## src/rtl/vga_pkg.sv

```systemverilog
// Shared constants and types for the VGA background engine.
package vga_pkg;

    localparam int H_SYNC_D   = 96;
    localparam int H_BP_D     = 48;
    localparam int H_ACTIVE_D = 640;
    localparam int H_FP_D     = 16;
    localparam int V_SYNC_D   = 2;
    localparam int V_BP_D     = 33;
    localparam int V_ACTIVE_D = 480;
    localparam int V_FP_D     = 10;

    localparam int ADDR_W  = 6;
    localparam int DATA_W  = 32;
    localparam int COORD_W = 11;

    localparam logic [ADDR_W-1:0] A_BG   = 6'd0;
    localparam logic [ADDR_W-1:0] A_CTRL = 6'd1;
    localparam logic [ADDR_W-1:0] A_RECT = 6'd8;

    typedef struct packed {
        logic [7:0] b;
        logic [7:0] g;
        logic [7:0] r;
    } rgb_t;

endpackage

```

## src/rtl/vga_bg_engine_if.sv

```systemverilog
// Register write channel with valid/ready handshake.
interface vga_bg_engine_if;
    import vga_pkg::*;

    logic              wr_valid;
    logic              wr_ready;
    logic [ADDR_W-1:0] wr_addr;
    logic [DATA_W-1:0] wr_data;

    modport master (output wr_valid, wr_addr, wr_data, input wr_ready);
    modport slave  (input wr_valid, wr_addr, wr_data, output wr_ready);

endinterface

```

## src/rtl/vga_bg_engine_pix_ce_gen.sv

```systemverilog
// Pixel clock-enable: one-clock strobe every DIV system clocks.
module pix_ce_gen #(
    parameter int DIV = 2
) (
    input  logic clk,
    input  logic rst_n,
    output logic ce
);
    localparam int CW = (DIV > 1) ? $clog2(DIV) : 1;
    localparam logic [CW-1:0] LAST = CW'(DIV - 1);

    logic [CW-1:0] cnt;

    always_ff @(posedge clk or negedge rst_n) begin
        if (!rst_n) begin
            cnt <= '0;
            ce  <= 1'b0;
        end else if (cnt == LAST) begin
            cnt <= '0;
            ce  <= 1'b1;
        end else begin
            cnt <= cnt + CW'(1);
            ce  <= 1'b0;
        end
    end

endmodule

```

## src/rtl/vga_bg_engine.sv

```systemverilog
// VGA timing generator with a background colour and prioritised
// rectangle layers, double-buffered and swapped at frame start.
module vga_bg_engine
    import vga_pkg::*;
#(
    parameter int DIV      = 2,
    parameter int H_SYNC   = H_SYNC_D,
    parameter int H_BP     = H_BP_D,
    parameter int H_ACTIVE = H_ACTIVE_D,
    parameter int H_FP     = H_FP_D,
    parameter int V_SYNC   = V_SYNC_D,
    parameter int V_BP     = V_BP_D,
    parameter int V_ACTIVE = V_ACTIVE_D,
    parameter int V_FP     = V_FP_D,
    parameter int SYNC_ACT = 0,
    parameter int COLOR_W  = 8,
    parameter int N_RECT   = 4
) (
    input  logic               clk,
    input  logic               rst_n,
    vga_bg_engine_if.slave     wr,
    output logic               o_hsync,
    output logic               o_vsync,
    output logic               o_de,
    output logic               o_pix_ce,
    output logic [COORD_W-1:0] o_x,
    output logic [COORD_W-1:0] o_y,
    output logic               o_frame_start,
    output logic [COLOR_W-1:0] o_red,
    output logic [COLOR_W-1:0] o_green,
    output logic [COLOR_W-1:0] o_blue
);
    localparam int CW3 = 3 * COLOR_W;
    localparam logic [11:0] HS_END = 12'(H_SYNC);
    localparam logic [11:0] HA0    = 12'(H_SYNC + H_BP);
    localparam logic [11:0] HA1    = 12'(H_SYNC + H_BP + H_ACTIVE);
    localparam logic [11:0] H_LAST = 12'(H_SYNC + H_BP + H_ACTIVE + H_FP - 1);
    localparam logic [11:0] VS_END = 12'(V_SYNC);
    localparam logic [11:0] VA0    = 12'(V_SYNC + V_BP);
    localparam logic [11:0] VA1    = 12'(V_SYNC + V_BP + V_ACTIVE);
    localparam logic [11:0] V_LAST = 12'(V_SYNC + V_BP + V_ACTIVE + V_FP - 1);
    localparam logic        SA     = (SYNC_ACT != 0);

    typedef struct packed {
        logic [15:0]    x0;
        logic [15:0]    x1;
        logic [15:0]    y0;
        logic [15:0]    y1;
        logic [CW3-1:0] col;
        logic           en;
    } rect_t;

    logic           ce;
    logic           pend;
    logic [11:0]    h;
    logic [11:0]    v;
    logic [CW3-1:0] stg_bg;
    logic [CW3-1:0] live_bg;
    rect_t          stg  [N_RECT];
    rect_t          live [N_RECT];

    pix_ce_gen #(.DIV(DIV)) u_ce (
        .clk   (clk),
        .rst_n (rst_n),
        .ce    (ce)
    );

    logic       acc;
    logic       bound;
    logic [5:0] roff;
    logic [3:0] ridx;
    logic       rhit;

    assign wr.wr_ready = !pend;
    assign acc   = wr.wr_valid && !pend;
    assign bound = ce && h == '0 && v == '0;
    assign roff  = wr.wr_addr - A_RECT;
    assign ridx  = roff[5:2];
    assign rhit  = wr.wr_addr >= A_RECT && ridx < 4'(N_RECT);

    // pend blocks the write port, so a copy and a write never coincide
    always_ff @(posedge clk or negedge rst_n) begin
        if (!rst_n) begin
            pend    <= 1'b0;
            stg_bg  <= '0;
            live_bg <= '0;
            for (int i = 0; i < N_RECT; i++) begin
                stg[i]  <= '0;
                live[i] <= '0;
            end
        end else begin
            if (bound && pend) begin
                pend    <= 1'b0;
                live_bg <= stg_bg;
                for (int i = 0; i < N_RECT; i++)
                    live[i] <= stg[i];
            end
            if (acc) begin
                unique case (1'b1)
                    wr.wr_addr == A_BG:   stg_bg <= wr.wr_data[CW3-1:0];
                    wr.wr_addr == A_CTRL: pend   <= wr.wr_data[0];
                    rhit: begin
                        for (int i = 0; i < N_RECT; i++) begin
                            if (ridx == 4'(i)) begin
                                unique case (roff[1:0])
                                    2'd0: begin
                                        stg[i].x0 <= wr.wr_data[15:0];
                                        stg[i].x1 <= wr.wr_data[31:16];
                                    end
                                    2'd1: begin
                                        stg[i].y0 <= wr.wr_data[15:0];
                                        stg[i].y1 <= wr.wr_data[31:16];
                                    end
                                    2'd2:    stg[i].col <= wr.wr_data[CW3-1:0];
                                    default: stg[i].en  <= wr.wr_data[0];
                                endcase
                            end
                        end
                    end
                    default: ;
                endcase
            end
        end
    end

    logic           act;
    logic [10:0]    hx;
    logic [10:0]    vy;
    logic [CW3-1:0] pix;

    assign act = h >= HA0 && h < HA1 && v >= VA0 && v < VA1;
    assign hx  = 11'(h - HA0);
    assign vy  = 11'(v - VA0);

    // walk from the back so the lowest index wins
    always_comb begin
        pix = live_bg;
        for (int i = N_RECT - 1; i >= 0; i--) begin
            if (live[i].en &&
                live[i].x0 <= {5'd0, hx} && {5'd0, hx} < live[i].x1 &&
                live[i].y0 <= {5'd0, vy} && {5'd0, vy} < live[i].y1)
                pix = live[i].col;
        end
    end

    always_ff @(posedge clk or negedge rst_n) begin
        if (!rst_n) begin
            h             <= '0;
            v             <= '0;
            o_hsync       <= !SA;
            o_vsync       <= !SA;
            o_de          <= 1'b0;
            o_frame_start <= 1'b0;
            o_pix_ce      <= 1'b0;
            o_x           <= '0;
            o_y           <= '0;
            o_red         <= '0;
            o_green       <= '0;
            o_blue        <= '0;
        end else begin
            o_pix_ce <= ce;
            if (ce) begin
                o_hsync       <= (h < HS_END) ? SA : !SA;
                o_vsync       <= (v < VS_END) ? SA : !SA;
                o_de          <= act;
                o_frame_start <= h == '0 && v == '0;
                o_x           <= act ? hx : '0;
                o_y           <= act ? vy : '0;
                {o_blue, o_green, o_red} <= act ? pix : '0;
                if (h == H_LAST) begin
                    h <= '0;
                    v <= (v == V_LAST) ? '0 : v + 12'd1;
                end else begin
                    h <= h + 12'd1;
                end
            end
        end
    end

endmodule

```

## src/flat_wrapper.sv

```systemverilog
// flat-port wrapper written by rule: the top's interface ports become plain ports
module vga_bg_engine_flat import vga_pkg::*;
#(
    parameter int DIV      = 2,
    parameter int H_SYNC   = H_SYNC_D,
    parameter int H_BP     = H_BP_D,
    parameter int H_ACTIVE = H_ACTIVE_D,
    parameter int H_FP     = H_FP_D,
    parameter int V_SYNC   = V_SYNC_D,
    parameter int V_BP     = V_BP_D,
    parameter int V_ACTIVE = V_ACTIVE_D,
    parameter int V_FP     = V_FP_D,
    parameter int SYNC_ACT = 0,
    parameter int COLOR_W  = 8,
    parameter int N_RECT   = 4
)
  (clk, rst_n, o_hsync, o_vsync, o_de, o_pix_ce, o_x, o_y, o_frame_start, o_red, o_green, o_blue, wr_wr_valid, wr_wr_addr, wr_wr_data, wr_wr_ready);
  vga_bg_engine_if wr_i ();
  input  logic clk;
  input  logic rst_n;
  output logic o_hsync;
  output logic o_vsync;
  output logic o_de;
  output logic o_pix_ce;
  output logic [COORD_W-1:0] o_x;
  output logic [COORD_W-1:0] o_y;
  output logic o_frame_start;
  output logic [COLOR_W-1:0] o_red;
  output logic [COLOR_W-1:0] o_green;
  output logic [COLOR_W-1:0] o_blue;
  input wire logic [$bits(wr_i.wr_valid)-1:0] wr_wr_valid;
  input wire logic [$bits(wr_i.wr_addr)-1:0] wr_wr_addr;
  input wire logic [$bits(wr_i.wr_data)-1:0] wr_wr_data;
  output wire logic [$bits(wr_i.wr_ready)-1:0] wr_wr_ready;
  assign wr_i.wr_valid = wr_wr_valid;
  assign wr_i.wr_addr = wr_wr_addr;
  assign wr_i.wr_data = wr_wr_data;
  assign wr_wr_ready = wr_i.wr_ready;
  vga_bg_engine #(.DIV(DIV), .H_SYNC(H_SYNC), .H_BP(H_BP), .H_ACTIVE(H_ACTIVE), .H_FP(H_FP), .V_SYNC(V_SYNC), .V_BP(V_BP), .V_ACTIVE(V_ACTIVE), .V_FP(V_FP), .SYNC_ACT(SYNC_ACT), .COLOR_W(COLOR_W), .N_RECT(N_RECT)) u_core (.clk(clk), .rst_n(rst_n), .wr(wr_i), .o_hsync(o_hsync), .o_vsync(o_vsync), .o_de(o_de), .o_pix_ce(o_pix_ce), .o_x(o_x), .o_y(o_y), .o_frame_start(o_frame_start), .o_red(o_red), .o_green(o_green), .o_blue(o_blue));
endmodule
```

## config.mk

```make
export PLATFORM = ihp-sg13g2
export DESIGN_NAME = vga_bg_engine_flat
export DESIGN_NICKNAME = d
export VERILOG_FILES = /design/src/rtl/vga_pkg.sv /design/src/rtl/vga_bg_engine_if.sv /design/src/rtl/vga_bg_engine_pix_ce_gen.sv /design/src/rtl/vga_bg_engine.sv /design/src/flat_wrapper.sv
export SDC_FILE = /design/constraint.sdc
export NUM_CORES = 1
export LEC_CHECK = 0
export ABC_AREA = 1
export ABC_CLOCK_PERIOD_IN_PS = 2600
export BUFFER_PORTS_ARGS = -buffer_cell sg13g2_buf_1
export CORE_MARGIN = 24
export CORE_UTILIZATION = 60
export DETAILED_ROUTE_END_ITERATION = 10
export GPL_ROUTABILITY_DRIVEN = 0
export GPL_TIMING_DRIVEN = 0
export PLACE_DENSITY = 0.89
export SLEW_MARGIN = 0
export SYNTH_ARGS = -nofsm -noshare
export SYNTH_HDL_FRONTEND = slang
export SYNTH_SLANG_ARGS = --single-unit
```

## constraint.sdc

```tcl
create_clock -name clk -period 2.6 [get_ports clk]
set_clock_uncertainty 0.05 [all_clocks]
set_input_delay 0.39 -clock clk [delete_from_list [all_inputs] [get_ports clk]]
set_output_delay 0.39 -clock clk [all_outputs]
set_load 0.01 [all_outputs]
```

==> impl_metrics.json, run 1 <==
{
  "cts_buffer_depth": 3,
  "cp.arrival_ns": 2.91,
  "area_growth_pct": 16.4,
  "p_per_area_nw_per_um2": 382,
  "synth_area_leaders": "dfrbpq_1, nand2_1, mux2_1",
  "finalSetupTns_ns": -1.82,
  "setup_viol": 22,
  "pin_count": 93,
  "cp_common_cell": "nand2_2",
  "use_metal4": 0.0556,
  "first_pass_iters": 5,
  "critPathRequiredTime_ns": 2.79,
  "min_period_ns": 2.73,
  "dieArea_um2": 146000,
  "drv_slew": 0,
  "ys_seq_area_frac": 0.609,
  "cts_made_buffers": 122,
  "max_freq_ghz": 0.367,
  "rsz0062_at_grt": "yes",
  "yosys-top-cells-count": "dfrbpq_1, nand2_1, o21ai_1",
  "rows": 87,
  "critPathMaxFanout": 8,
  "clk_pin_slew_ns": 0.02,
  "cts_tree": "built",
  "wl_metal2_mm": 81.8,
  "vias_per_cell": 7.91,
  "core_area_um2": 110000,
  "insertion_delay_ns": 0.36,
  "synthCells": 3655,
  "wl_metal4_mm": 37.6,
  "postCtsHoldBufs": 0,
  "grt_busiest_layer": "Metal2",
  "yosysTopAreaCellShare": 0.609,
  "p_leak_nw": 2750,
  "ant_nets": 0,
  "yosys_warnings": 1,
  "clockRootBuffer": "buf_16",
  "port_buffers": 84,
  "cp_slowest_cell": "dfrbpq_1",
  "fill_cells": 3857,
  "worst_pin_slew_ns": 0.618,
  "synth.distinct_cells": 37,
  "dpl.hpwl_mm": 126,
  "finalHoldViolations": 0,
  "synth-seq-cells": 835,
  "critPathKind": "reg -> reg",
  "grt_use_metal2": 0.361,
  "critPathMaxStageDelay_ns": 0.19,
  "violations": "fanout limit, setup timing",
  "maxSlewHeadroom": 0.754,
  "grt_pass1_vias": 30100,
  "post-synth-top-count-cell": "dfrbpq_1",
  "drv_fanout": 1,
  "place_ws_ns": -1.40,
  "die_height_um": 383,
  "grt_pass1_wl_mm": 262,
  "synth_ff_type": "dfrbpq_1",
  "grt_max_degree": 17,
  "grt_use_metal3": 0.235,
  "start_kind": "register",
  "vias": 33900,
  "hold_path.class": "reg -> reg",
  "grt_usage": 0.160,
  "netlist_area_um2": 67100,
  "fp.dieW_um": 383,
  "tap_cells": 0,
  "wl_per_cell_um": 47.3,
  "cts.sinks": 835,
  "grt_overflow_total": 0,
  "nNetsFinal": 4314,
  "vdd_drop_max_v": 0.0263,
  "n_antenna_cell": 0,
  "endpoint_kind": "register",
  "cp_top_family": "simple AND/OR/NAND/NOR gates",
  "drive_gt1_frac": 0.133,
  "start_util": 0.611,
  "routed_wl_mm": 203,
  "htree_levels": 4,
  "fin_ws_ns": -0.127,
  "drc": 0,
  "fin_crit_sh": 1.05,
  "drtIter0Drc": 4177,
  "route.metal3.wl_mm": 81.1,
  "antenna_found_initial": 0,
  "syn_area_per_cell_um2": 18.4,
  "critPathBufInv": 8,
  "max-cap-violations": 0,
  "status": "complete, but fails checks",
  "synth_top_area_cell": "dfrbpq_1"
}
[layout make-up]
cell class	instances	area (µm²)	area share
Buffer	257	2770	0.0354
Tie cell	3	21.8	0.000279
Timing Repair Buffer	497	4660	0.0596
Clock buffer	130	5900	0.0754
Sequential cell	835	40900	0.523
Multi-Input combinational cell	2294	22300	0.286
Inverter	263	1570	0.0201
[timing repair]
| item | 4_1_cts | 5_1_grt |
|---|---|---|
| hold endpoints to repair | 0 | 0 |
| gates resized for setup | 141 | 153 |
| endpoints found under the setup margin | 414 | 268 |
| setup buffers | 13 | 37 |
| pin swaps | 11 | 57 |
[sequential cells by signal, indices dropped and copies added, names as in the netlist]
register and count:
u_core.h 12, u_core.o_blue 8, u_core.live 356, u_core.o_red 8, u_core.pend 1, u_core.o_hsync 1
u_core.u_ce.ce 1, u_core.v 12, u_core.o_pix_ce 1, u_core.o_y 9, u_core.stg 356, u_core.live_bg 24
u_core.o_x 10, u_core.o_green 8, u_core.stg_bg 24, u_core.u_ce.cnt 1, u_core.o_de 1, u_core.o_frame_start 1
u_core.o_vsync 1
[through the flow]
stage	utilization	hold slack, ns	cell area, µm²	std cells	power (mW)
4_1_cts	0.701	0.117	77000	4245	29.5
3_5_place_dp	0.641	0.149	70400	4104	18.6
5_1_grt	0.711	0.137	78200	4279	30.1
2_1_floorplan	-	0.143	67200	3657	18.2
3_3_place_gp	0.617	0.147	67800	3741	19.6
6_report	0.711	0.154	78200	4279	29.8
[cell families (layout without fill, tap and decap cells)]
kind of cell	count (synthesis)	after routing	synth area share
and+or+nand+nor	1316	1316	0.159
buffers and inverters	525	1147	0.0634
muxes	230	230	0.0622
AOI/OAI and AO/OA	724	724	0.101
other	1	3	0.000108
DFF	835	835	0.609
xor gates and xnor gates	24	24	0.00519
[final timing paths]
check | cells after the start | to | from | slack [ns]
min in group asynchronous | 3 | u_core.stg[22] | rst_n | 0.81
worst max-delay path | 29 | u_core.o_blue[5] | u_core.v[0] | -0.13
worst min-delay path | 0 | u_core.o_pix_ce | u_core.u_ce.ce | 0.15
worst min register to register | 0 | u_core.o_pix_ce | u_core.u_ce.ce | 0.15
max in group asynchronous | 7 | u_core.live[138] | rst_n | 0.69
worst max register to register | 29 | u_core.o_blue[5] | u_core.v[0] | -0.13
[worst reg2reg max path: cells and delay by family, from the launching register on]
kind	cells	stage delay [ns]
AND/OR/NAND/NOR	19	1.42
buffers and inverters	8	0.75
AO/OA/AOI/OAI	2	0.19
flip-flops	1	0.19
[layer usage]
layer	up-vias	part of all wire
Metal5	-	0.011
Metal4	225	0.19
Metal3	3606	0.40
Metal2	16100	0.40
Metal1	14000	-
[cells in the final DEF (no fill, tap or decap), drive strengths merged, types with 77 or more instances in the layout]
master and instances:
dfrbpq 835, nor2b 77, a21oi 182, inv 263
o21ai 446, mux2 230, nor2 264, buf 884
a22oi 94, nand2 760, nand3 102
[where the power goes]
group	internal [mW]	total, mW	switching [mW]
clock	7.25	11.2	3.97
sequential	17.7	17.9	0.140
combinational	0.156	0.728	0.572
No activity file was read; power rests on OpenSTA's default activity.
==> run 2: changes to the inputs <==
--- a/config.mk
+++ b/config.mk
@@ -18,3 +18,4 @@
 export SYNTH_ARGS = -nofsm -noshare
 export SYNTH_HDL_FRONTEND = slang
 export SYNTH_SLANG_ARGS = --single-unit
+export TNS_END_PERCENT = 50
==> run 2 against run 1 <==
Effect of this change:
- the flow still finishes with violations (fanout limit, setup timing)
- flip-flop and latch count unchanged
- critical path depth down 2
- fmax about the same
- wire length down 1.9%
- final area down 0.30%
- largest power group unchanged
- core utilization down 0.21 points
- hold slack about the same
- combinational power down 0.8%
- cell count down 0.23%
- non-clock buffer count down 10
- critical endpoint is now u_core.o_red[2]
==> impl_metrics.json, run 2 (synthesis results as in run 1) <==
{
  "final_common_cell": "dfrbpq_1",
  "nNetsFinal": 4304,
  "cp-startpoint": "u_core.h[5]",
  "p_leak_nw": 2750,
  "critPathKind": "reg -> reg",
  "rows": 87,
  "dpl.hpwl_mm": 126,
  "hold_path.class": "reg -> reg",
  "core_area_um2": 110000,
  "cp_num_cells": 27,
  "cp_slowest_cell": "dfrbpq_1",
  "htree_levels": 4,
  "critPathBufInv": 9,
  "vias_per_cell": 7.87,
  "area_growth_pct": 16.1,
  "drv_fanout": 1,
  "final_util": 0.709,
  "wl_per_cell_um": 46.5,
  "fin_crit_sh": 1.05,
  "cts.sinks": 835,
  "cp.arrival_ns": 2.91,
  "timing.hold.ws_ns": 0.154,
  "r2r_slack_ns": -0.13,
  "port_buffers": 84,
  "critPathRequiredTime_ns": 2.78,
  "worst_pin_slew_ns": 0.596,
  "violations": "fanout limit, setup timing",
  "drc": 0,
  "cp_top_family": "simple AND/OR/NAND/NOR gates",
  "cts_tree": "built",
  "ff2ff_path_depth": 27,
  "start_util": 0.611,
  "grt_pass1_wl_mm": 259,
  "min_period_ns": 2.73,
  "routed_wl_mm": 199,
  "finalHoldViolations": 0,
  "drtIter0Drc": 3854,
  "reg2reg_to": "u_core.o_red[2]",
  "insertion_delay_ns": 0.36,
  "setup_viol": 21,
  "tap_cells": 0,
  "endpoint_kind": "register",
  "r2r-start": "u_core.h[5]",
  "critPathMaxStageDelay_ns": 0.16,
  "grt_usage": 0.158,
  "pin_count": 93,
  "n_antenna_cell": 0,
  "cp_common_cell": "nand2_2",
  "grt_max_degree": 17,
  "critPathMaxFanout": 8,
  "place_ws_ns": -1.40,
  "drv_slew": 0,
  "largestRegisters": "u_core.live (356), u_core.stg (356)",
  "fin_ws_ns": -0.129,
  "die_height_um": 383,
  "wl_metal4_mm": 35.7,
  "route.metal3.wl_mm": 78.9,
  "max-cap-violations": 0,
  "top_layer": "Metal5",
  "cts_buffer_depth": 3,
  "status": "complete, but fails checks",
  "rsz0062_at_grt": "yes",
  "layout_common_cells": "dfrbpq_1, nand2_1, buf_1",
  "crit_end": "u_core.o_red[2]",
  "clk_pin_slew_ns": 0.02,
  "first_pass_iters": 5,
  "fill_cells": 3907,
  "start_kind": "register",
  "power_mw": 29.8,
  "p_per_area_nw_per_um2": 382,
  "dieArea_um2": 146000,
  "fp.dieW_um": 383,
  "clockRootBuffer": "buf_16",
  "grt_overflow_total": 0,
  "grt_pass1_vias": 30000,
  "cts_made_buffers": 122,
  "max_freq_ghz": 0.366,
  "maxSlewHeadroom": 0.762,
  "vdd_drop_max_v": 0.0116,
  "wl_metal2_mm": 80.6,
  "antenna_found_initial": 0,
  "postCtsHoldBufs": 0,
  "vias": 33600,
  "ant_nets": 0,
  "drive_gt1_frac": 0.134
}
## run 2: what timing repair did
action | in CTS | in global routing
gates resized for setup | 126 | 162
setup buffers | 8 | 33
pin swaps | 8 | 54
setup endpoints to repair | 414 | 267
## run 2: metrics by stage
step | instance area, µm² | std cells | TNS, ns
floorplan | 67200 | 3657 | 0
global placement | 67800 | 3741 | -
detailed placement | 70400 | 4104 | -418.48
CTS | 76800 | 4240 | -0.246
global route | 77900 | 4269 | -3.69
finish | 77900 | 4269 | -0.758
## run 2: cell type report
cell class	count	area, µm²	area share
plain buffers	257	2750	0.0352
clock buffers	130	5900	0.0757
inverters	263	1590	0.0204
multi-input cells	2294	22400	0.287
flip-flops and latches	835	40900	0.525
tie cells	3	21.8	0.000279
repair buffers	487	4370	0.0561
## run 2: how the worst min path moves through the flow
stage / startpoint / endpoint / slack, ns / cells past startpoint
2_1_floorplan: u_core.u_ce.cnt / u_core.u_ce.ce / 0.14 / 0
3_3_place_gp: u_core.u_ce.ce / u_core.o_pix_ce / 0.15 / 0
3_5_place_dp: u_core.u_ce.ce / u_core.o_pix_ce / 0.15 / 0
4_1_cts: wr_wr_data[18] / u_core.stg[116] / 0.12 / 3
5_1_grt: wr_wr_data[18] / u_core.stg[116] / 0.13 / 3
6_report: u_core.u_ce.ce / u_core.o_pix_ce / 0.15 / 0
## run 2: power breakdown
part	switching, mW	total [mW]	internal [mW]
Sequential	0.140	17.9	17.7
Combinational	0.566	0.722	0.156
Clock	3.93	11.2	7.25
Total	4.63	29.8	25.1
## run 2: metal layers
layer	GRT usage	vias to the layer above
Metal5	0.00539	-
Metal1	-	14000
Metal3	0.233	3493
Metal4	0.0523	233
Metal2	0.357	15900
==> run 3: changes to the inputs <==
--- a/config.mk
+++ b/config.mk
@@ -9,11 +9,12 @@
 export ABC_CLOCK_PERIOD_IN_PS = 2600
 export BUFFER_PORTS_ARGS = -buffer_cell sg13g2_buf_1
 export CORE_MARGIN = 24
-export CORE_UTILIZATION = 60
+export CORE_UTILIZATION = 35
 export DETAILED_ROUTE_END_ITERATION = 10
 export GPL_ROUTABILITY_DRIVEN = 0
 export GPL_TIMING_DRIVEN = 0
-export PLACE_DENSITY = 0.89
+export PLACE_DENSITY = 0.59
+export SKIP_CTS_REPAIR_TIMING = 1
 export SLEW_MARGIN = 0
 export SYNTH_ARGS = -nofsm -noshare
 export SYNTH_HDL_FRONTEND = slang
==> run 3 against run 2 <==
Effect of this change:
- largest cell class unchanged
- fmax rose by 5.1%
- critical endpoint is now u_core.o_blue[3]
- highest routed layer unchanged
- non-clock buffer count fell by 4
- the flow finishes with violations (fanout limit)
- critical path depth fell by 1
- global-route usage fell by 6.1 points
- setup slack improved by 0.13 ns
- clock power barely moved
- wire length fell by 9.8%
- sequential power barely moved
==> impl_metrics.json, run 3 (synthesis results as in run 1) <==
{
  "layout_common_cells": "dfrbpq_1, nand2_1, buf_1",
  "start_kind": "register",
  "clockRootBuffer": "buf_16",
  "ant_nets": 0,
  "cp.arrival_ns": 2.79,
  "instances_no_fill": 4265,
  "fin_crit_sh": 0.999,
  "finalHoldViolations": 0,
  "cts_made_buffers": 122,
  "grt_overflow_total": 0,
  "final_common_cell": "dfrbpq_1",
  "rows": 115,
  "violations": "fanout limit",
  "power_mw": 29.7,
  "hold_path.class": "reg -> reg",
  "drtIter0Drc": 1793,
  "status": "complete, but fails checks",
  "vias_per_cell": 6.73,
  "critPathRequiredTime_ns": 2.79,
  "endpoint_kind": "register",
  "wl_per_cell_um": 42.0,
  "cts_buffer_depth": 3,
  "place_area_um2": 70400,
  "timing.hold.ws_ns": 0.155,
  "die_height_um": 486,
  "nNetsFinal": 4300,
  "final_util": 0.408,
  "critPathKind": "reg -> reg",
  "p_leak_nw": 7550,
  "max-cap-violations": 0,
  "tap_cells": 0,
  "grt_max_degree": 17,
  "drv_fanout": 1,
  "vdd_drop_max_v": 0.0171,
  "insertion_delay_ns": 0.38,
  "first_pass_iters": 5,
  "rsz0062_at_grt": "yes",
  "clk_pin_slew_ns": 0.03,
  "setup_viol": 0,
  "dieArea_um2": 236000,
  "stdcell_area_um2": 77600,
  "finalSetupTns_ns": 0,
  "core_area_um2": 190000,
  "antenna_found_initial": 10,
  "port_buffers": 84,
  "routed_wl_mm": 179,
  "max_freq_ghz": 0.385,
  "dpl.hpwl_mm": 139,
  "critPathMaxFanout": 8,
  "worst_pin_slew_ns": 0.669,
  "cts.sinks": 835,
  "start_util": 0.353,
  "area_growth_pct": 15.5,
  "cts_tree": "built",
  "n_antenna_cell": 0,
  "fp.dieW_um": 486,
  "p_per_area_nw_per_um2": 383,
  "grt_usage": 0.0963,
  "largestRegisters": "u_core.live (356), u_core.stg (356)",
  "drc": 0,
  "maxSlewHeadroom": 0.733,
  "fin_ws_ns": 0.00373,
  "drv_slew": 0,
  "dpl.cell_count": 4103,
  "grt_pass1_wl_mm": 248,
  "drive_gt1_frac": 0.124,
  "grt_pass1_vias": 28400,
  "place_ws_ns": -1.68,
  "htree_levels": 4,
  "pin_count": 93,
  "min_period_ns": 2.60,
  "vias": 28700
}
## run 3: cell count changes in the layout (fill, tap and decap cells not counted), sizes merged
| cell | previous run | this run |
|---|---|---|
| buf | 874 | 870 |
## run 3: final timing paths
check | from | endpoint | slack, ns | cells after the start
max | u_core.v[3] | u_core.o_blue[3] | 0.004 | 26
max reg2reg | u_core.v[3] | u_core.o_blue[3] | 0.004 | 26
max in group asynchronous | rst_n | u_core.stg[286] | 0.65 | 8
min reg2reg | u_core.u_ce.cnt | u_core.u_ce.ce | 0.15 | 0
min | u_core.u_ce.cnt | u_core.u_ce.ce | 0.15 | 0
min in group asynchronous | rst_n | u_core.stg[258] | 0.89 | 4
## run 3: where the power goes
| group | switching (mW) | total [mW] | internal, mW |
|---|---|---|---|
| clock network | 3.92 | 11.2 | 7.25 |
| registers | 0.107 | 17.8 | 17.7 |
| logic | 0.521 | 0.676 | 0.155 |
## run 3: critical path: stages, from the launching register on
cell      delay, ns
dfrbpq_2       0.21
nor2_2         0.09
nand2_2        0.12
nor2_2         0.12
nor2_2         0.07
nor2_2         0.09
nand4_1        0.10
buf_4          0.11
buf_1          0.09
nand2_2        0.05
buf_8          0.09
buf_16         0.08
inv_8          0.04
a22oi_1        0.10
nand2_2        0.07
nand2_2        0.05
nand2_1        0.06
nor2b_2        0.12
nand2_2        0.14
buf_8          0.12
buf_8          0.07
buf_4          0.08
nor2b_2        0.09
nand2_2        0.08
nand2_2        0.08
nand2_2        0.05
nand2_2        0.04
## run 3: cell type report
class | count | area (µm²)
Buffer | 259 | 2770
Inverter | 263 | 1570
Tie cell | 3 | 21.8
Fill cell | 11400 | 113000
Sequential cell | 835 | 40900
Timing Repair Buffer | 481 | 4150
Clock buffer | 130 | 5900
Multi-Input combinational cell | 2294 | 22200
## run 3: layer usage
| layer | global-route usage | wire length, µm |
|---|---|---|
| Metal2 | 0.225 | 87400 |
| Metal3 | 0.163 | 83500 |
| Metal4 | 0.00255 | 8160 |
| Metal5 | 0 | 118 |
